Note: the PDK is modified. The flow below ran on IHP SG13G2 with a modified .lib file, in which the cells' delays, pin capacitances and power were randomly rescaled. The results are therefore not those of the original IHP SG13G2. The other PDK files (.lef, .gds, wire RC) are unchanged.

==> src/rtl/mod_codec_config_pkg.sv <==
// pkg_codec_config: shared FSM states, ROM entry type and WM8731 register map
package pkg_codec_config;
  typedef enum logic [2:0] {
    S_IDLE,
    S_LOAD,
    S_PULSE,
    S_WAIT_DONE,
    S_CHECK,
    S_DONE,
    S_ERROR
  } state_t;
  typedef struct packed {
    logic [6:0] reg_addr;
    logic [8:0] data;
  } codec_entry_t;
  localparam logic [6:0] WM_LINV   = 7'h00;
  localparam logic [6:0] WM_RINV   = 7'h01;
  localparam logic [6:0] WM_LHPOUT = 7'h02;
  localparam logic [6:0] WM_RHPOUT = 7'h03;
  localparam logic [6:0] WM_APATH  = 7'h04;
  localparam logic [6:0] WM_DPATH  = 7'h05;
  localparam logic [6:0] WM_PWR    = 7'h06;
  localparam logic [6:0] WM_IFACE  = 7'h07;
  localparam logic [6:0] WM_SRATE  = 7'h08;
  localparam logic [6:0] WM_ACTIVE = 7'h09;
  localparam logic [6:0] WM_RESET  = 7'h0F;
endpackage

==> src/rtl/mod_codec_config_rom.sv <==
// mod_codec_config_rom: combinational WM8731 init table lookup
//   i_index  4-bit ROM index
//   o_entry  {register, data}; indices past the table return all zeros
module mod_codec_config_rom
  import pkg_codec_config::*;
(
  input  logic [3:0]   i_index,
  output codec_entry_t o_entry
);
  always_comb begin
    case (i_index)
      4'd0:    o_entry = {WM_RESET,  9'h000};
      4'd1:    o_entry = {WM_LINV,   9'h017};
      4'd2:    o_entry = {WM_RINV,   9'h017};
      4'd3:    o_entry = {WM_LHPOUT, 9'h079};
      4'd4:    o_entry = {WM_RHPOUT, 9'h079};
      4'd5:    o_entry = {WM_APATH,  9'h012};
      4'd6:    o_entry = {WM_DPATH,  9'h000};
      4'd7:    o_entry = {WM_PWR,    9'h000};
      4'd8:    o_entry = {WM_IFACE,  9'h042};
      4'd9:    o_entry = {WM_SRATE,  9'h000};
      4'd10:   o_entry = {WM_ACTIVE, 9'h001};
      default: o_entry = '0;
    endcase
  end
endmodule

==> src/rtl/mod_codec_config.sv <==
// mod_codec_config: sequences the codec init ROM through an I2C master, one reset-pulsed transaction per entry
//   i_clk/i_nrst            clock, async active-low reset
//   i_start                 level request to run the sequence (ignored while busy)
//   o_i2c_addr/register/data/rnw  transaction fields to the I2C master
//   o_i2c_nrst              master reset; each rising edge launches one transaction
//   i_i2c_done/i_i2c_fault  master status (fault 4'hf ok, 4'h0 in progress, else fault)
//   o_busy/o_config_done/o_config_error/o_fail_index  sequence status
//   CODEC_CONFIG_RETRY_EN   when defined, failed entries are retried up to MAX_RETRIES times
module mod_codec_config
  import pkg_codec_config::*;
#(
  parameter logic [6:0] I2C_ADDR           = 7'h1A,
  parameter int         NUM_WRITES         = 11,
  parameter int         RESET_PULSE_CYCLES = 16,
  parameter int         BLANK_CYCLES       = 1024,
  parameter int         TIMEOUT_CYCLES     = 65535,
  parameter int         MAX_RETRIES        = 3
) (
  input  logic       i_clk,
  input  logic       i_nrst,
  input  logic       i_start,
  output logic [6:0] o_i2c_addr,
  output logic [6:0] o_i2c_register,
  output logic [8:0] o_i2c_data,
  output logic       o_i2c_rnw,
  output logic       o_i2c_nrst,
  input  logic       i_i2c_done,
  input  logic [3:0] i_i2c_fault,
  output logic       o_busy,
  output logic       o_config_done,
  output logic       o_config_error,
  output logic [3:0] o_fail_index
);
  if (NUM_WRITES < 1 || NUM_WRITES > 16 || RESET_PULSE_CYCLES < 1 || MAX_RETRIES < 0)
    $error("mod_codec_config: parameter out of range");
  localparam logic [16:0] PULSE_LAST   = 17'(RESET_PULSE_CYCLES - 1);
  localparam logic [16:0] BLANK        = 17'(BLANK_CYCLES);
  localparam logic [16:0] TIMEOUT_LAST = 17'(TIMEOUT_CYCLES - 1);
  localparam logic [3:0]  LAST_IDX     = 4'(NUM_WRITES - 1);
  state_t       state;
  logic [16:0]  cnt;
  logic [3:0]   idx;
  logic         ok;
  codec_entry_t entry;
  logic         fault_seen;
  logic         wait_exit;
`ifdef CODEC_CONFIG_RETRY_EN
  localparam logic [7:0] MAX_R = 8'(MAX_RETRIES);
  logic [7:0] retries;
`endif
  mod_codec_config_rom u_rom (
    .i_index(idx),
    .o_entry(entry)
  );
  assign o_i2c_addr = I2C_ADDR;
  assign o_i2c_rnw  = 1'b0;
  // Fault codes left over from the previous transaction are masked until the blanking window expires
  assign fault_seen = cnt >= BLANK && i_i2c_fault != 4'hf && i_i2c_fault != 4'h0;
  assign wait_exit  = i_i2c_done || fault_seen || cnt >= TIMEOUT_LAST;
  always_ff @(posedge i_clk or negedge i_nrst) begin
    if (!i_nrst) begin
      state          <= S_IDLE;
      cnt            <= '0;
      idx            <= '0;
      ok             <= 1'b0;
      o_i2c_register <= '0;
      o_i2c_data     <= '0;
      o_i2c_nrst     <= 1'b0;
      o_busy         <= 1'b0;
      o_config_done  <= 1'b0;
      o_config_error <= 1'b0;
      o_fail_index   <= '0;
`ifdef CODEC_CONFIG_RETRY_EN
      retries        <= '0;
`endif
    end else begin
      cnt <= (&cnt) ? cnt : cnt + 17'd1;
      case (state)
        S_IDLE, S_DONE, S_ERROR: if (i_start) begin
          state          <= S_LOAD;
          cnt            <= '0;
          idx            <= '0;
          o_busy         <= 1'b1;
          o_config_done  <= 1'b0;
          o_config_error <= 1'b0;
          o_fail_index   <= '0;
`ifdef CODEC_CONFIG_RETRY_EN
          retries        <= '0;
`endif
        end
        S_LOAD: begin
          o_i2c_register <= entry.reg_addr;
          o_i2c_data     <= entry.data;
          o_i2c_nrst     <= 1'b0;
          state          <= S_PULSE;
          cnt            <= '0;
        end
        S_PULSE: if (cnt >= PULSE_LAST) begin
          o_i2c_nrst <= 1'b1;
          state      <= S_WAIT_DONE;
          cnt        <= '0;
        end
        S_WAIT_DONE: if (wait_exit) begin
          ok    <= i_i2c_done && i_i2c_fault == 4'hf;
          state <= S_CHECK;
          cnt   <= '0;
        end
        S_CHECK: begin
          cnt <= '0;
          if (ok && idx == LAST_IDX) begin
            state         <= S_DONE;
            o_busy        <= 1'b0;
            o_config_done <= 1'b1;
          end else if (ok) begin
            idx   <= idx + 4'd1;
            state <= S_LOAD;
`ifdef CODEC_CONFIG_RETRY_EN
            retries <= '0;
          end else if (retries < MAX_R) begin
            retries <= retries + 8'd1;
            state   <= S_LOAD;
`endif
          end else begin
            state          <= S_ERROR;
            o_busy         <= 1'b0;
            o_config_error <= 1'b1;
            o_fail_index   <= idx;
          end
        end
        default: state <= S_IDLE;
      endcase
    end
  end
endmodule
==> config.mk <==
export PLATFORM = ihp-sg13g2
export DESIGN_NAME = mod_codec_config
export DESIGN_NICKNAME = d
export VERILOG_FILES = /design/src/rtl/mod_codec_config_pkg.sv /design/src/rtl/mod_codec_config_rom.sv /design/src/rtl/mod_codec_config.sv
export SDC_FILE = /design/constraint.sdc
export NUM_CORES = 1
export LEC_CHECK = 0
export ABC_AREA = 1
export BUFFER_PORTS_ARGS = -buffer_cell sg13g2_buf_2
export CORE_UTILIZATION = 50
export DETAILED_ROUTE_END_ITERATION = 10
export LIB_FILES = /design/modified/sg13g2_stdcell_typ_1p20V_25C.lib
export PLACE_DENSITY = 0.79
export SYNTH_ARGS = -nofsm -noshare
export SYNTH_HDL_FRONTEND = slang
export SYNTH_SLANG_ARGS = --single-unit
==> constraint.sdc <==
create_clock -name i_clk -period 1.95 [get_ports i_clk]
set_clock_uncertainty 0.05 [all_clocks]
set_input_delay 0.39 -clock i_clk [delete_from_list [all_inputs] [get_ports i_clk]]
set_output_delay 0.39 -clock i_clk [all_outputs]
set_load 0.05 [all_outputs]
==> ihp-sg13g2_excerpts/config.mk <==
# From ihp-sg13g2/config.mk (excerpt)
# A value set with ?= is a default, which the design's own settings replace.
export DONT_USE_CELLS += \
sg13g2_lgcp_1 \
sg13g2_sighold \
sg13g2_slgcp_1 \
sg13g2_dfrbp_2
export IO_PLACER_V ?= Metal2
export IO_PLACER_H ?= Metal3
export MIN_ROUTING_LAYER    ?= Metal2
export MAX_ROUTING_LAYER    ?= Metal5
==> ihp-sg13g2_excerpts/tech.lef <==
# From ihp-sg13g2/lef/sg13g2_tech.lef (excerpt)
LAYER Metal2
  TYPE ROUTING ;
  DIRECTION VERTICAL ;
  PITCH 0.48 ;
  WIDTH 0.20 ;
END Metal2
LAYER Metal3
  TYPE ROUTING ;
  DIRECTION HORIZONTAL ;
  PITCH 0.42 ;
  WIDTH 0.20 ;
END Metal3
LAYER Metal4
  TYPE ROUTING ;
  DIRECTION VERTICAL ;
  PITCH 0.48 ;
  WIDTH 0.20 ;
END Metal4
LAYER Metal5
  TYPE ROUTING ;
  DIRECTION HORIZONTAL ;
  PITCH 0.42 ;
  WIDTH 0.20 ;
END Metal5
# From ihp-sg13g2/lef/sg13g2_stdcell.lef (excerpt)
SITE CoreSite
  CLASS CORE ;
  SIZE 0.48 BY 3.78 ;
END CoreSite
==> ihp-sg13g2_excerpts/setRC.tcl <==
# From ihp-sg13g2/setRC.tcl (excerpt)
# kohm/um and pF/um, for estimates until the routed wires are extracted.
set_layer_rc -layer Metal2 -resistance 2.53519E-03 -capacitance 1.69121E-04
set_layer_rc -layer Metal3 -resistance 1.54329E-03 -capacitance 1.82832E-04
set_layer_rc -layer Metal4 -resistance 6.31424E-04 -capacitance 1.66454E-04
set_layer_rc -layer Metal5 -resistance 6.84051E-04 -capacitance 8.57431E-05
set_wire_rc -signal -resistance 2.07259E-03 -capacitance 1.73072E-04
set_wire_rc -clock -resistance 2.48603E-03 -capacitance 1.44812E-04
==> ihp-sg13g2_excerpts/modified/cells.lib <==
/* Modified .lib (not the original IHP SG13G2 values) */
/* Excerpt of the modified library that the flow read. It holds, for a selection of cell families,
   the type with the most instances after synthesis of the first run. It also covers part of the
   worst setup path after synthesis of the first run. Delay tables are given for some arcs of that
   path, cut to the rows and columns near its slews and loads. Of an arc's conditions, only those
   that set its delay on the path are kept. The other tables are samples, cut to their first index
   points. Other cells, attributes and tables are omitted. */
/* /design/modified/sg13g2_stdcell_typ_1p20V_25C.lib (modified) */
library (sg13g2_stdcell_typ_1p20V_25C) {
  delay_model : table_lookup;
  capacitive_load_unit (1,pf);
  leakage_power_unit : "1pW";
  time_unit : "1ns";
  voltage_unit : "1V";
  nom_voltage : 1.2;
  power_lut_template (POWER_7x7ds1) {
    variable_1 : input_transition_time;
    variable_2 : total_output_net_capacitance;
  }
  lu_table_template (TIMING_DELAY_7x7ds1) {
    variable_1 : input_net_transition;
    variable_2 : total_output_net_capacitance;
  }
  power_lut_template (passive_POWER_7x1ds1) {
    variable_1 : input_transition_time;
  }
  cell (sg13g2_a21oi_1) {
    area : 9.072;
    cell_leakage_power : 76.6996;
    pin (Y) {
      direction : "output";
      function : "!((A1*A2)+B1)";
      internal_power () {
        related_pin : "B1";
        rise_power (POWER_7x7ds1) {
          index_1 ("0.0186, 0.0966, 0.174");
          index_2 ("0.001, 0.0234, 0.039");
          values ( \
            "0.00158744, 0.00190417, 0.00187495", \
            "0.00154536, 0.00172801, 0.00176201", \
            "0.00165437, 0.00167382, 0.00171594" \
          );
        }
      }
    }
    pin (A1) {
      direction : "input";
      capacitance : 0.00298378;
      rise_capacitance : 0.00295606;
      fall_capacitance : 0.0030115;
    }
    pin (A2) {
      direction : "input";
      capacitance : 0.003019;
      rise_capacitance : 0.00306486;
      fall_capacitance : 0.00297313;
    }
    pin (B1) {
      direction : "input";
      capacitance : 0.00284951;
      rise_capacitance : 0.00291931;
      fall_capacitance : 0.00277971;
    }
  }
  cell (sg13g2_a22oi_1) {
    area : 10.8486;
    pin (Y) {
      direction : "output";
      function : "!((A1*A2)+(B1*B2))";
      timing () {
        related_pin : "A1";
        timing_sense : negative_unate;
        timing_type : combinational;
        when : "(A2 * B1)";
        cell_rise (TIMING_DELAY_7x7ds1) {
          index_1 ("0.0186, 0.0966");
          index_2 ("0.001, 0.0234");
          values ( \
            "0.0427195, 0.146585", \
            "0.0648021, 0.172896" \
          );
        }
      }
    }
    pin (A1) {
      direction : "input";
      capacitance : 0.00307257;
      rise_capacitance : 0.00304976;
      fall_capacitance : 0.00309538;
    }
    pin (A2) {
      direction : "input";
      capacitance : 0.00306473;
      rise_capacitance : 0.00311559;
      fall_capacitance : 0.00301389;
    }
    pin (B1) {
      direction : "input";
      capacitance : 0.00300749;
      rise_capacitance : 0.0031433;
      fall_capacitance : 0.00287169;
    }
    pin (B2) {
      direction : "input";
      capacitance : 0.00298524;
      rise_capacitance : 0.003048;
      fall_capacitance : 0.00292248;
    }
  }
  cell (sg13g2_buf_1) {
    area : 7.2576;
    cell_leakage_power : 48.5395;
    pin (X) {
      direction : "output";
      function : "A";
    }
    pin (A) {
      direction : "input";
      capacitance : 0.00226339;
      rise_capacitance : 0.00229273;
      fall_capacitance : 0.00223405;
    }
  }
  cell (sg13g2_buf_4) {
    area : 14.5152;
    pin (X) {
      direction : "output";
      function : "A";
      timing () {
        related_pin : "A";
        timing_sense : positive_unate;
        timing_type : combinational;
        cell_fall (TIMING_DELAY_7x7ds1) {
          index_1 ("0.0186, 0.0966, 0.174");
          index_2 ("0.001, 0.0936");
          values ( \
            "0.0530779, 0.107649", \
            "0.0848683, 0.140297", \
            "0.105846, 0.163048" \
          );
        }
      }
    }
    pin (A) {
      direction : "input";
      capacitance : 0.00370215;
      rise_capacitance : 0.0038592;
      fall_capacitance : 0.00354511;
    }
  }
  cell (sg13g2_dfrbpq_1) {
    area : 48.9888;
    cell_leakage_power : 204.206;
    pin (Q) {
      direction : "output";
      function : "IQ";
      timing () {
        related_pin : "CLK";
        timing_sense : non_unate;
        timing_type : rising_edge;
        cell_rise (TIMING_DELAY_7x7ds1) {
          index_1 ("0.0186, 0.0966, 0.174");
          index_2 ("0.001, 0.0234");
          values ( \
            "0.190701, 0.270298", \
            "0.236537, 0.316836", \
            "0.267853, 0.348005" \
          );
        }
      }
    }
    pin (CLK) {
      direction : "input";
      capacitance : 0.00371137;
      rise_capacitance : 0.00397893;
      fall_capacitance : 0.00339922;
      internal_power () {
        rise_power (passive_POWER_7x1ds1) {
          index_1 ("0.0186, 0.0966");
          values ( \
            "0.00938978, 0.00906142" \
          );
        }
      }
    }
    pin (D) {
      direction : "input";
      capacitance : 0.00190229;
      rise_capacitance : 0.00188877;
      fall_capacitance : 0.00191582;
    }
    pin (RESET_B) {
      direction : "input";
      capacitance : 0.00681612;
      rise_capacitance : 0.00682943;
      fall_capacitance : 0.00680503;
    }
    ff (IQ,IQN) {
      clear : "RESET_B'";
      clocked_on : "CLK";
      next_state : "D";
    }
  }
  cell (sg13g2_inv_1) {
    area : 5.4432;
    cell_leakage_power : 30.2415;
    pin (Y) {
      direction : "output";
      function : "!(A)";
      timing () {
        related_pin : "A";
        timing_sense : negative_unate;
        timing_type : combinational;
        cell_rise (TIMING_DELAY_7x7ds1) {
          index_1 ("0.0186, 0.0966, 0.174");
          index_2 ("0.001, 0.0234");
          values ( \
            "0.0197421, 0.081501", \
            "0.0382401, 0.122284", \
            "0.0474809, 0.154589" \
          );
        }
      }
      internal_power () {
        related_pin : "A";
        rise_power (POWER_7x7ds1) {
          index_1 ("0.0186, 0.0966, 0.174");
          index_2 ("0.001, 0.0234");
          values ( \
            "0.00127543, 0.00164013", \
            "0.00127505, 0.00143711", \
            "0.00142918, 0.00139033" \
          );
        }
      }
    }
    pin (A) {
      direction : "input";
      capacitance : 0.00364166;
      rise_capacitance : 0.00370738;
      fall_capacitance : 0.00357595;
    }
  }
  cell (sg13g2_nand2_1) {
    area : 7.2576;
    cell_leakage_power : 51.9972;
    pin (Y) {
      direction : "output";
      function : "!(A*B)";
    }
    pin (A) {
      direction : "input";
      capacitance : 0.00320338;
      rise_capacitance : 0.00324968;
      fall_capacitance : 0.00315708;
    }
    pin (B) {
      direction : "input";
      capacitance : 0.00330571;
      rise_capacitance : 0.00343659;
      fall_capacitance : 0.00317482;
    }
  }
  cell (sg13g2_nand3_1) {
    area : 9.072;
    pin (Y) {
      direction : "output";
      function : "!(A*B*C)";
      timing () {
        related_pin : "C";
        timing_sense : negative_unate;
        timing_type : combinational;
        cell_fall (TIMING_DELAY_7x7ds1) {
          index_1 ("0.0186, 0.0966, 0.174");
          index_2 ("0.001, 0.0234, 0.039");
          values ( \
            "0.0674383, 0.227165, 0.336823", \
            "0.0978136, 0.26404, 0.374285", \
            "0.117869, 0.295216, 0.406914" \
          );
        }
      }
    }
    pin (A) {
      direction : "input";
      capacitance : 0.00319654;
      rise_capacitance : 0.00323647;
      fall_capacitance : 0.00315662;
    }
    pin (B) {
      direction : "input";
      capacitance : 0.00334053;
      rise_capacitance : 0.00345755;
      fall_capacitance : 0.00322352;
    }
    pin (C) {
      direction : "input";
      capacitance : 0.00330688;
      rise_capacitance : 0.00344128;
      fall_capacitance : 0.00317248;
    }
  }
  cell (sg13g2_nor2_1) {
    area : 7.2576;
    cell_leakage_power : 33.9986;
    pin (Y) {
      direction : "output";
      function : "!(A+B)";
    }
    pin (A) {
      direction : "input";
      capacitance : 0.00352719;
      rise_capacitance : 0.00349413;
      fall_capacitance : 0.00356025;
    }
    pin (B) {
      direction : "input";
      capacitance : 0.00338611;
      rise_capacitance : 0.00347161;
      fall_capacitance : 0.00330059;
    }
  }
  cell (sg13g2_nor2_2) {
    area : 10.8864;
    pin (Y) {
      direction : "output";
      function : "!(A+B)";
      timing () {
        related_pin : "B";
        timing_sense : negative_unate;
        timing_type : combinational;
        cell_rise (TIMING_DELAY_7x7ds1) {
          index_1 ("0.0966, 0.174");
          index_2 ("0.001, 0.0234");
          values ( \
            "0.0510691, 0.13191", \
            "0.0615245, 0.159997" \
          );
        }
      }
    }
    pin (A) {
      direction : "input";
      capacitance : 0.00673185;
      rise_capacitance : 0.00667882;
      fall_capacitance : 0.00678489;
    }
    pin (B) {
      direction : "input";
      capacitance : 0.00650101;
      rise_capacitance : 0.0066713;
      fall_capacitance : 0.00633071;
    }
  }
  cell (sg13g2_o21ai_1) {
    area : 9.072;
    cell_leakage_power : 64.5864;
    pin (Y) {
      direction : "output";
      function : "!((A1+A2)*B1)";
      timing () {
        related_pin : "A1";
        timing_sense : negative_unate;
        timing_type : combinational;
        cell_rise (TIMING_DELAY_7x7ds1) {
          index_1 ("0.0186, 0.0966, 0.174");
          index_2 ("0.001, 0.0234");
          values ( \
            "0.0915729, 0.306369", \
            "0.130627, 0.350764", \
            "0.156021, 0.388758" \
          );
        }
      }
    }
    pin (A1) {
      direction : "input";
      capacitance : 0.00320297;
      rise_capacitance : 0.00329097;
      fall_capacitance : 0.00311497;
    }
    pin (A2) {
      direction : "input";
      capacitance : 0.00317357;
      rise_capacitance : 0.00335116;
      fall_capacitance : 0.00299598;
    }
    pin (B1) {
      direction : "input";
      capacitance : 0.00304915;
      rise_capacitance : 0.00313464;
      fall_capacitance : 0.00296366;
    }
  }
  cell (sg13g2_tiehi) {
    area : 7.2576;
    cell_leakage_power : 37.743;
    pin (L_HI) {
      direction : "output";
      function : "1";
    }
  }
  cell (sg13g2_xnor2_1) {
    area : 14.5152;
    cell_leakage_power : 70.1161;
    pin (Y) {
      direction : "output";
      function : "!(A^B)";
      timing () {
        related_pin : "A";
        timing_sense : non_unate;
        timing_type : combinational;
        cell_rise (TIMING_DELAY_7x7ds1) {
          index_1 ("0.0186, 0.0966, 0.174");
          index_2 ("0.001, 0.0234");
          values ( \
            "0.0549401, 0.188279", \
            "0.0827572, 0.220769", \
            "0.100038, 0.248831" \
          );
        }
      }
    }
    pin (A) {
      direction : "input";
      capacitance : 0.00579044;
      rise_capacitance : 0.00582463;
      fall_capacitance : 0.00575626;
    }
    pin (B) {
      direction : "input";
      capacitance : 0.00524096;
      rise_capacitance : 0.0052629;
      fall_capacitance : 0.00521902;
    }
  }
}
The following results are with the modified .lib, not the original.
=== Use of the excerpt's cells after synthesis of the first run ===
{| class="wikitable"
|+ Cells by type
! cell !! count !! area of all instances (um2)
|-
| inv_1 || 68 || 370.1
|-
| nor2_1 || 49 || 355.6
|-
| a21oi_1 || 44 || 399.2
|-
| dfrbpq_1 || 43 || 2106.5
|-
| nand2_1 || 23 || 166.9
|-
| buf_1 || 17 || 123.4
|-
| a22oi_1 || 15 || 162.7
|-
| xnor2_1 || 9 || 130.6
|-
| nand3_1 || 7 || 63.5
|-
| o21ai_1 || 3 || 27.2
|-
| buf_4 || 1 || 14.5
|-
| nor2_2 || 1 || 10.9
|-
| tiehi || 1 || 7.3
|-
| other types (11) || 34 || 346.6
|-
| all cells || 315 || 4285.0
|}

=== Worst setup path after synthesis of the first run, arc by arc ===
Ideal clock, no wire load.

* Path kind: reg-to-reg
* Launch clock arrival: 0.0000 ns

{| class="wikitable"
|+ Arc by arc
! cell !! pins !! edge in and out !! input slew (ns) !! fanout !! load (pF) !! arc delay (ns) !! output arrival (ns)
|-
| dfrbpq_1 || CLK to Q || rise to rise || 0.0000 || 5 || 0.0188 || 0.2427 || 0.2427
|-
| nand3_1 || C to Y || rise to fall || 0.1040 || 2 || 0.0115 || 0.1780 || 0.4208
|-
| nor3_2 || C to Y || fall to rise || 0.1469 || 3 || 0.0145 || 0.1435 || 0.5643
|-
| nand2_2 || A to Y || rise to fall || 0.1402 || 4 || 0.0183 || 0.1254 || 0.6896
|-
| nor2_2 || B to Y || fall to rise || 0.0994 || 5 || 0.0161 || 0.1064 || 0.7960
|-
| nand3_1 || A to Y || rise to fall || 0.0932 || 4 || 0.0128 || 0.1723 || 0.9684
|-
| buf_4 || A to X || fall to fall || 0.1596 || 10 || 0.0301 || 0.1198 || 1.0882
|-
| a22oi_1 || A1 to Y || fall to rise || 0.0360 || 1 || 0.0019 || 0.0518 || 1.1400
|}

* Arrival time: 1.1400 ns
* Required time: 1.7429 ns
* Setup slack: 0.6028 ns

The following results are with the modified .lib, not the original.
==> metrics.md, run 1 <==
| Metric | Value |
|---|---|
| Slew Limit Fails | 0 |
| Via count | 1986 |
| Core ar. | 8360 um^2 |
| Switching Share | 0.358 |
| Simple-Gate Fraction of Synth Area | 0.205 |
| DP Area | 4560 um^2 |
| GRT Resource Usage Total | 0.0622 |
| Avg Inst Size Synth | 13.6 um^2 |
| CP max stage delay | 0.29 ns |
| Crit Path Category | reg -> reg |
| R2R Setup Slk | 0.36 ns |
| Initial antenna violation count | 0 |
| Tmin final | 1.59 ns |
| Die ar. | 16300 um^2 |
| Die X | 128 um |
| Post-route ant nets | 0 |
| FF+latch count, synth | 43 |
| CP top delay family | simple AND/OR/NAND/NOR gates |
| Io pins | 40 |
| Antenna Cells | 0 |
| Final Core Density | 0.569 |
| Drc violations | 0 |
| Share of cells above drive strength 1 | 0.125 |
| Vias in the first global route | 1939 |
| CP Capture Type | register |
| Port Buffers | 26 |
| Routed vias/inst | 5.50 |
| FF-to-FF End | cnt[3] |
| HP Class | reg -> reg |
| Xor/xnor share of the synthesized area | 0.0339 |
| Critical path depth | 8 |
| DRT iter0 DRCs | 121 |
| Top cell type's share of synthesized area | 0.492 |
| CP Buf/Inv Count | 2 |
| Floorplan row count | 24 |
| Status | finished, final reports clean |
| Cells after Synth | 315 |
| Setup ws final | 0.363 ns |
| Int Power | 1.77 mW |
| Largest family of logic cells by synthesized area | simple AND/OR/NAND/NOR gates |
| Cts hold-fix bufs | 0 |
| Final instance area | 4760 um^2 |
| WP data required | 1.94 ns |
| Leakage | 148 nW |
| Final Hold Fails | 0 |
| Post-cts resize count | 0 |
| CTS Buf Count | 9 |
| Reg2reg start | cnt[0] |
| Total grt overflow | 0 |
| Pwr Density | 577 nW/um^2 |
| Total Wirelength | 7010 um |
| TritonRoute pass-1 iters | 4 |
| Dominant cells by area after synthesis | dfrbpq_1 49%, a21oi_1 9.3%, inv_1 8.6% |
| Hold WS | 0.285 ns |
| Post-CTS Setup Bufs | 0 |
| Largest area contributor in the netlist | dfrbpq_1 |
| Relative slew slack | 0.844 |
| CTS clk-pin slew, worst paths | 0.04 ns |
| Worst r2r path cells | 8 |
| Clock buffer depth | 2 |
| Layout net count | 366 |
| Setup violators final | 0 |
| Sequential power share | 0.488 |
| Crit path capture | cnt[3] |
| WP data arrival | 1.57 ns |
| DR WL/cell | 19.4 um |
| Clock Sinks | 43 |
| Portion of netlist area occupied by mux cells | 0 |
| Combinational Power Share | 0.324 |
| Post-synthesis cell area | 4290 um^2 |
| Hpwl dp | 5590 um |
| TritonCTS clock tree | built |
| Gpl congestion | 0.507 |
| Pre-CTS setup slack | 0.385 ns |
| Final worst-path cycle share | 0.814 |
| Largest net degree at the start of global routing | 9 |
| First-pass GRT wire length | 11200 um |
| Crit start category | register |
| Max-fanout violation count | 0 |
| Max Fclk | 630 MHz |
| Max_cap viols | 0 |
| RSZ-0062 raised after global routing | no |
| Synth cell types | 24 |
| Die height | 128 um |
| Setup TNS | 0 ns |
| Maximum VDD drop | 4.20 mV |
| CP cell instances | nand3_1 -> nor3_2 -> nand2_2 -> nor2_2 -> nand3_1 -> buf_1 -> buf_1 -> a22oi_1 |
| Initial Util | 0.513 |
| # Taps | 0 |
| Worst skew pair latency | 0.20 ns |
| Clk pwr share | 0.188 |
| Setup crit start | cnt[0] |
| Yosys warns | 3 |
| Area grow syn2layout | 11.1% |
| Critical path's slowest cell | dfrbpq_1 |
| CTS H-Tree Depth | 3 |
| Worst-Margin Slew | 0.391 ns |
| Max FO, Critical Path | 7 |
| Sequential fraction of the synthesis area | 0.492 |
| NetSw | 0.983 mW |
| Clock root buffer | buf_4 |
| Compound-Gate Fraction of Synth Area | 0.147 |
## registers in the layout, indices dropped and copies added, names as in the netlist
name,cells
cnt,17
o_i2c_data,6
idx,4
o_fail_index,4
o_i2c_register,4
state,3
o_busy,1
o_config_done,1
o_config_error,1
o_i2c_nrst,1
ok,1
## synth_stat cells
cell / count
tielo: 1
nor2_2: 1
nand2b_1: 1
o21ai_1: 3
tiehi: 1
nor2b_1: 9
xor2_1: 1
nor3_2: 1
inv_1: 68
a21oi_2: 2
nand2_1: 23
nand2_2: 1
a22oi_1: 15
buf_1: 17
buf_4: 1
xnor2_1: 9
a21oi_1: 44
nand3b_1: 2
nand3_1: 7
dfrbpq_1: 43
nor4_1: 2
nor2_1: 49
nor3_1: 13
a21o_1: 1
## power groups by stage
| stage | Combinational [mW] | Sequential, mW | Clock [mW] |
|---|---|---|---|
| 6_report | 0.891 | 1.34 | 0.516 |
| 3_5_place_dp | 0.894 | 1.36 | 0 |
| 4_1_cts | 0.899 | 1.34 | 0.528 |
| 2_1_floorplan | 0.466 | 1.53 | 0 |
| 3_3_place_gp | 0.876 | 1.35 | 0 |
| 5_1_grt | 0.985 | 1.36 | 0.566 |
## layout by cell type, fill, tap and decap left out, types with 10 or more instances in the layout
cell | synthesis | layout
nand2_1 | 23 | 23
a21oi_1 | 44 | 44
buf_4 | 1 | 14
dfrbpq_1 | 43 | 43
inv_1 | 68 | 68
buf_2 | 0 | 26
buf_1 | 17 | 13
tielo | 1 | 10
a22oi_1 | 15 | 15
nor2_1 | 49 | 49
nor3_1 | 13 | 13
## kinds of logic (layout without fill, tap and decap cells)
| kind of cell | count (synthesis) | in the layout |
|---|---|---|
| AOI/OAI and AO/OA | 65 | 65 |
| xor gates and xnor gates | 10 | 10 |
| buffers and inverters | 86 | 121 |
| DFF | 43 | 43 |
| other | 2 | 13 |
| and+or+nand+nor | 109 | 109 |
## tightest hold or removal path, cell delays in order (launching register included)
cell      delay (ns)
dfrbpq_1        0.22
a21oi_1         0.04
nor2_1          0.03
## area by class of cell
class                      count  area [um^2]
fill                         465         3600
sequential                    43         2110
tie                           13         94.3
inverter                      68          370
timing repair buffer          39          330
clock buffer                  14          203
multi-input combinational    184         1660
## metal layers
metal | global-route usage | vias to the layer above | wire (um)
Metal1 | - | 1091 | -
Metal2 | 0.148 | 870 | 3620
Metal3 | 0.105 | 25 | 3270
Metal4 | 0 | 0 | 122
Metal5 | 0 | - | 0
## stage by stage
stage,power (mW),std cells
final,2.75,361
after global routing,2.91,361
after CTS,2.77,361
after detailed placement,2.25,347
after global placement,2.22,347
after floorplan,2.00,326
## worst min-delay path by stage
stage | start | to | slack [ns] | cells after the start
global route | o_config_done | o_config_done | 0.30 | 2
detailed placement | o_config_done | o_config_done | 0.27 | 2
global placement | o_config_done | o_config_done | 0.27 | 2
floorplan | cnt[14] | cnt[14] | 0.27 | 1
CTS | o_config_done | o_config_done | 0.28 | 2
finish | o_config_done | o_config_done | 0.29 | 2
Power figures use the tool's default switching activity.
==> inputs of run 2 (changes only) <==
==> constraint.sdc (replaced) <==
create_clock -name i_clk -period 1.53 [get_ports i_clk]
set_clock_uncertainty 0.05 [all_clocks]
set_input_delay 0.306 -clock i_clk [delete_from_list [all_inputs] [get_ports i_clk]]
set_output_delay 0.306 -clock i_clk [all_outputs]
set_load 0.05 [all_outputs]
The following results are with the modified .lib, not the original.
==> run 2 against run 1 <==
Net effect: count of clock-buffer cells in the layout unchanged; critical path depth unchanged; worst setup slack got worse by 0.22 ns; total power increased by 29%; non-clock buffer count increased by 12; final area increased by 2.1%; clock power increased by 28%; flip-flop and latch count unchanged; sequential share of layout area decreased by 0.91 points; highest routed layer is now Metal5.
==> metrics.md, run 2 (synthesis gave the netlist of run 1 again) <==
| Metric | Value |
|---|---|
| CTS clk-pin slew, worst paths | 0.05 ns (about the same) |
| Max-fanout violation count | 0 (unchanged) |
| Die height | 128 um (unchanged) |
| Post-route ant nets | 0 (unchanged) |
| DP Area | 4630 um^2 (+1.6%) |
| Most common cell after layout, fill and taps aside | inv_1 |
| Drc violations | 0 (unchanged) |
| Final worst-path cycle share | 0.909 (+0.0951) |
| Worst skew pair latency | 0.19 ns (about the same) |
| Clock Sinks | 43 (unchanged) |
| WP data required | 1.52 ns (-0.42 ns) |
| DRT iter0 DRCs | 113 (-6.6%) |
| CTS Buf Count | 9 (unchanged) |
| WP data arrival | 1.39 ns (-0.18 ns) |
| Clock root buffer | buf_4 |
| Footprint of the multi-input gates | 1670 um^2 (+0.66%) |
| Via count | 2086 (+5.0%) |
| GRT Resource Usage Total | 0.0667 (+0.00453) |
| Area grow syn2layout | 13.4% |
| CP Capture Type | register |
| Die ar. | 16300 um^2 (unchanged) |
| Routed vias/inst | 5.59 (+1.7%) |
| Core ar. | 8360 um^2 (unchanged) |
| Max Fclk | 719 MHz (+14%) |
| TritonCTS clock tree | built |
| Setup TNS | 0 ns (unchanged) |
| Filler instances | 471 (+1.3%) |
| Port Buffers | 26 (unchanged) |
| DR WL Metal4 | 222 um (+82%) |
| Largest net degree at the start of global routing | 9 (unchanged) |
| Maximum VDD drop | 4.88 mV (+16%) |
| Top layer in use | Metal5 |
| Vias in the first global route | 2114 (+9.0%) |
| Max FO, Critical Path | 5 (-2) |
| TritonRoute pass-1 iters | 4 (unchanged) |
| Crit Path Category | reg -> reg |
| Final Hold Fails | 0 (unchanged) |
| Leakage | 143 nW (-3.7%) |
| Slew Limit Fails | 0 (unchanged) |
| Floorplan row count | 24 (unchanged) |
| # Taps | 0 (unchanged) |
| Setup violators final | 0 (unchanged) |
| Final instance area | 4860 um^2 (+2.1%) |
| RSZ-0062 raised after global routing | no |
| Initial antenna violation count | 0 (unchanged) |
| Io pins | 40 (unchanged) |
| First-pass GRT wire length | 12300 um (+10%) |
| Layout net count | 378 (+3.3%) |
| Tmin final | 1.39 ns (-0.196 ns) |
| Total Wirelength | 7470 um (+6.6%) |
| Share of cells above drive strength 1 | 0.129 (+0.00403) |
| Crit start category | register |
| Initial Util | 0.513 (unchanged) |
| Max reg flops | 17 (unchanged) |
| Status | finished, final reports clean |
| Max_cap viols | 0 (unchanged) |
| Total grt overflow | 0 (unchanged) |
| CTS H-Tree Depth | 3 (unchanged) |
| Antenna Cells | 0 (unchanged) |
| Worst-Margin Slew | 0.313 ns (-0.0780 ns) |
| Die X | 128 um (unchanged) |
| Sequential cell area | 2110 um^2 (unchanged) |
| Gpl congestion | 0.508 (about the same) |
| Metal3 wire length | 3350 um (+2.4%) |
| Wl on Metal2 | 3880 um (+7.4%) |
| HP Class | reg -> reg |
| Biggest register | cnt |
| Pwr Density | 731 nW/um^2 (+27%) |
| Hpwl dp | 5750 um (+2.8%) |
| DR WL/cell | 20.0 um (+3.2%) |
| Biggest regs | cnt: 17 flops, o_i2c_data: 6 flops |
| Clock buffer depth | 2 (unchanged) |
| Commonest cells after routing, fill and taps aside | 68 x inv_1, 49 x nor2_1, 44 x a21oi_1, 43 x dfrbpq_1, 27 x buf_2 |
| Relative slew slack | 0.875 (+0.0311) |
==> run 2: repair_timing <==
| item | 4_1_cts | 5_1_grt |
|---|---|---|
| resized for setup | 0 | 2 |
| setup buffers | 0 | 2 |
| setup endpoints to repair | 0 | 19 |
| endpoints found under the hold margin | 0 | 0 |
| hold buffers | 0 | 0 |
==> run 2: worst max-delay path, cell delays in order (launching register included) <==
cell and delay, ns:
dfrbpq_1 0.30, nand2_1 0.17, nor3_2 0.15, nand2_1 0.12, nor3_1 0.21, a21oi_1 0.09
nor2_1 0.07, inv_1 0.04, a21oi_1 0.05
==> run 2: metrics by stage <==
stage	cells	power (mW)	worst slack, ns	hold WS (ns)	util
floorplan	326	2.55	0.183	0.268	-
global placement	357	2.86	0.174	0.260	0.554
detailed placement	357	2.90	0.117	0.264	0.554
CTS	371	3.57	0.0710	0.280	0.578
global route	373	3.76	0.00605	0.293	0.581
finish	373	3.55	0.140	0.274	0.581
==> run 2: worst paths after layout <==
kind	start	end	slack, ns	cells after the start
min	o_config_done	o_config_done	0.27	2
min reg2reg	o_config_done	o_config_done	0.27	2
max reg2reg	cnt[0]	cnt[12]	0.14	8
max in group asynchronous	i_nrst	cnt[8]	0.72	3
max	cnt[0]	cnt[12]	0.14	8
min in group asynchronous	i_nrst	o_fail_index[2]	0.32	1
==> run 2: area by class of cell <==
cell class / instances / area share
clock buffer: 14 / 0.0418
inverter: 68 / 0.0761
multi-input combinational: 184 / 0.343
sequential: 43 / 0.433
tie: 13 / 0.0194
timing repair buffer: 51 / 0.0862
==> run 2: routing by layer <==
metal | up-vias | global-route usage
Metal2 | 928 | 0.170
Metal4 | 2 | 0
Metal5 | - | 0
Metal1 | 1111 | -
Metal3 | 45 | 0.104
==> run 2: report_power, final <==
part	switching, mW	internal [mW]
Clock	0.304	0.355
Combinational	0.862	0.319
Sequential	0.116	1.60
==> inputs of run 3 (changes only) <==
--- a/config.mk
+++ b/config.mk
@@ -7,10 +7,11 @@
 export LEC_CHECK = 0
 export ABC_AREA = 1
 export BUFFER_PORTS_ARGS = -buffer_cell sg13g2_buf_2
+export CORE_MARGIN = 20
 export CORE_UTILIZATION = 50
 export DETAILED_ROUTE_END_ITERATION = 10
 export LIB_FILES = /design/modified/sg13g2_stdcell_typ_1p20V_25C.lib
-export PLACE_DENSITY = 0.79
+export PLACE_DENSITY = 0.82
 export SYNTH_ARGS = -nofsm -noshare
 export SYNTH_HDL_FRONTEND = slang
 export SYNTH_SLANG_ARGS = --single-unit
==> constraint.sdc (replaced) <==
create_clock -name i_clk -period 1.23 [get_ports i_clk]
set_clock_uncertainty 0.05 [all_clocks]
set_input_delay 0.246 -clock i_clk [delete_from_list [all_inputs] [get_ports i_clk]]
set_output_delay 0.246 -clock i_clk [all_outputs]
set_load 0.05 [all_outputs]
The following results are with the modified .lib, not the original.
==> run 3 against run 2 <==
Net effect: the run now ends with setup timing unresolved; non-clock buffer count grew 42; via count grew 12%; largest cell class unchanged; final area grew 11%; cell count grew 11%; largest power group unchanged.
==> metrics.md, run 3 (synthesis gave the netlist of run 1 again) <==
| Metric | Value |
|---|---|
| Most common cell after layout, fill and taps aside | inv_1 |
| Clock buffer depth | 2 (unchanged) |
| Die X | 133 um (+3.9%) |
| Setup ws final | -0.108 ns (-0.248 ns) |
| Commonest cells after routing, fill and taps aside | 64 x inv_1, 54 x buf_1, 37 x nor2_1, 36 x buf_2, 34 x a21oi_1 |
| Port Buffers | 26 (unchanged) |
| Crit path capture | cnt[8] |
| Final worst-path cycle share | 1.09 (+0.179) |
| Clock root buffer | buf_4 |
| CP max stage delay | 0.25 ns (-0.05 ns) |
| DR WL Metal4 | 342 um (+54%) |
| Share of cells above drive strength 1 | 0.263 (+0.134) |
| Drc violations | 0 (unchanged) |
| Maximum VDD drop | 7.66 mV (+57%) |
| TritonCTS clock tree | built |
| Filler instances | 387 (-18%) |
| # Taps | 0 (unchanged) |
| Setup violators final | 17 (+17) |
| Final instance area | 5410 um^2 (+11%) |
| Initial antenna violation count | 0 (unchanged) |
| Wl on Metal2 | 4640 um (+20%) |
| WP data required | 1.22 ns (-0.30 ns) |
| Floorplan row count | 23 (-4.2%) |
| Status | finished, violations left |
| Gpl congestion | 0.523 (+3.1%) |
| Footprint of the multi-input gates | 1830 um^2 (+9.6%) |
| Total grt overflow | 0 (unchanged) |
| Via count | 2327 (+12%) |
| Max FO, Critical Path | 5 (unchanged) |
| Worst r2r path cells | 8 (unchanged) |
| Biggest register | cnt |
| CTS H-Tree Depth | 3 (unchanged) |
| Post-route ant nets | 0 (unchanged) |
| Biggest regs | cnt: 17 flops, o_i2c_data: 6 flops |
| First-pass GRT wire length | 12800 um (+4.1%) |
| Reg2reg start | cnt[1] |
| Critical path's slowest cell | dfrbpq_2 |
| Failing checks | setup timing |
| FF-to-FF End | cnt[8] |
| TritonRoute pass-1 iters | 4 (unchanged) |
| HP Class | in -> async |
| RSZ-0062 raised after global routing | yes |
| Tmin final | 1.34 ns (-0.0525 ns) |
| CTS Buf Count | 9 (unchanged) |
| Clock Sinks | 43 (unchanged) |
| Relative slew slack | 0.908 (+0.0329) |
| Max-fanout violation count | 0 (unchanged) |
| Pwr Density | 868 nW/um^2 (+19%) |
| Worst skew pair latency | 0.19 ns (about the same) |
| Layout net count | 420 (+11%) |
| Max reg flops | 17 (unchanged) |
| Die height | 133 um (+3.9%) |
| R2R Setup Slk | -0.11 ns (-0.25 ns) |
| Die ar. | 17600 um^2 (+8.0%) |
| Leakage | 114 nW (-20%) |
| Total Wirelength | 8700 um (+16%) |
| Hpwl dp | 6140 um (+6.8%) |
| Crit Path Category | reg -> reg |
| Setup crit start | cnt[1] |
| Routed vias/inst | 5.61 (+0.26%) |
| Initial Util | 0.535 (+0.0223) |
| Slew Limit Fails | 0 (unchanged) |
| Metal3 wire length | 3690 um (+10%) |
| CP cell instances | nand3_1 -> nor3_2 -> nand2_2 -> nor2_2 -> nand3_1 -> buf_2 -> buf_2 -> a21oi_1 |
| DP Area | 4900 um^2 (+5.7%) |
| Hold WS | 0.239 ns (-0.0355 ns) |
| Final Core Density | 0.675 (+0.0937) |
| Core ar. | 8010 um^2 (-4.2%) |
| CTS clk-pin slew, worst paths | 0.04 ns (about the same) |
| Worst-Margin Slew | 0.231 ns (-0.0824 ns) |
| CP Capture Type | register |
| WP data arrival | 1.33 ns (-0.06 ns) |
| GRT Resource Usage Total | 0.0642 (-0.00253) |
| Final Hold Fails | 0 (unchanged) |
| Io pins | 40 (unchanged) |
| Area grow syn2layout | 26.2% |
| Max_cap viols | 0 (unchanged) |
| Crit start category | register |
| Max Fclk | 747 MHz (+3.9%) |
| Antenna Cells | 0 (unchanged) |
| Sequential cell area | 2130 um^2 (+0.95%) |
| Largest net degree at the start of global routing | 9 (unchanged) |
| DRT iter0 DRCs | 192 (+70%) |
| Vias in the first global route | 2215 (+4.8%) |
| DR WL/cell | 21.0 um (+4.6%) |
[run 3: layout make-up]
class                   count  area share
flip-flops and latches     43       0.393
inverters                  68      0.0698
multi-input cells         184       0.338
tie cells                  13      0.0174
repair buffers             93       0.144
clock buffers              14      0.0376
[run 3: how the worst min path moves through the flow]
| stage | endpoint | slack [ns] | from | cells past startpoint |
|---|---|---|---|---|
| final | state[1] | 0.24 | i_nrst | 1 |
| after global routing | state[1] | 0.22 | i_nrst | 1 |
| after CTS | cnt[16] | 0.24 | i_nrst | 1 |
| after detailed placement | o_config_done | 0.26 | o_config_done | 2 |
| after global placement | o_config_done | 0.26 | o_config_done | 2 |
| after floorplan | cnt[14] | 0.27 | cnt[14] | 1 |
[run 3: where the power goes]
| part | internal (mW) | switching, mW | total [mW] |
|---|---|---|---|
| logic | 0.544 | 1.21 | 1.75 |
| registers | 2.00 | 0.127 | 2.13 |
| clock network | 0.441 | 0.374 | 0.815 |
| total | 2.98 | 1.71 | 4.70 |
[run 3: through the flow]
stage                     setup slack, ns  power (mW)  std cells  setup TNS, ns
after global routing               -0.187        4.93        415          -2.89
after CTS                         0.00600        4.58        406              0
after detailed placement          -0.0589        3.75        389         -0.757
final                              -0.108        4.70        415          -1.28
after global placement            -0.0286        3.71        389         -0.308
after floorplan                   -0.0779        3.18        326         -0.747
[run 3: what timing repair did]
action                     in CTS  in global routing
resized for setup               5                 49
hold buffers                    0                  0
setup endpoints to repair      22                 32
setup buffers                   3                 10
pin swaps                       1                  6
[run 3: per-layer routing]
metal | global-route usage | share of wire | vias to the layer above
Metal5 | 0 | 0.0031 | -
Metal4 | 0.000536 | 0.039 | 2
Metal3 | 0.0988 | 0.42 | 57
Metal2 | 0.166 | 0.53 | 1068
Metal1 | - | - | 1200
[run 3: worst max-delay path, delay by kind of cell, from the launching register on]
kind / cells / cell delay (ns)
buf+inv: 2 / 0.19
compound gates: 1 / 0.07
flops: 1 / 0.25
simple gates: 5 / 0.65
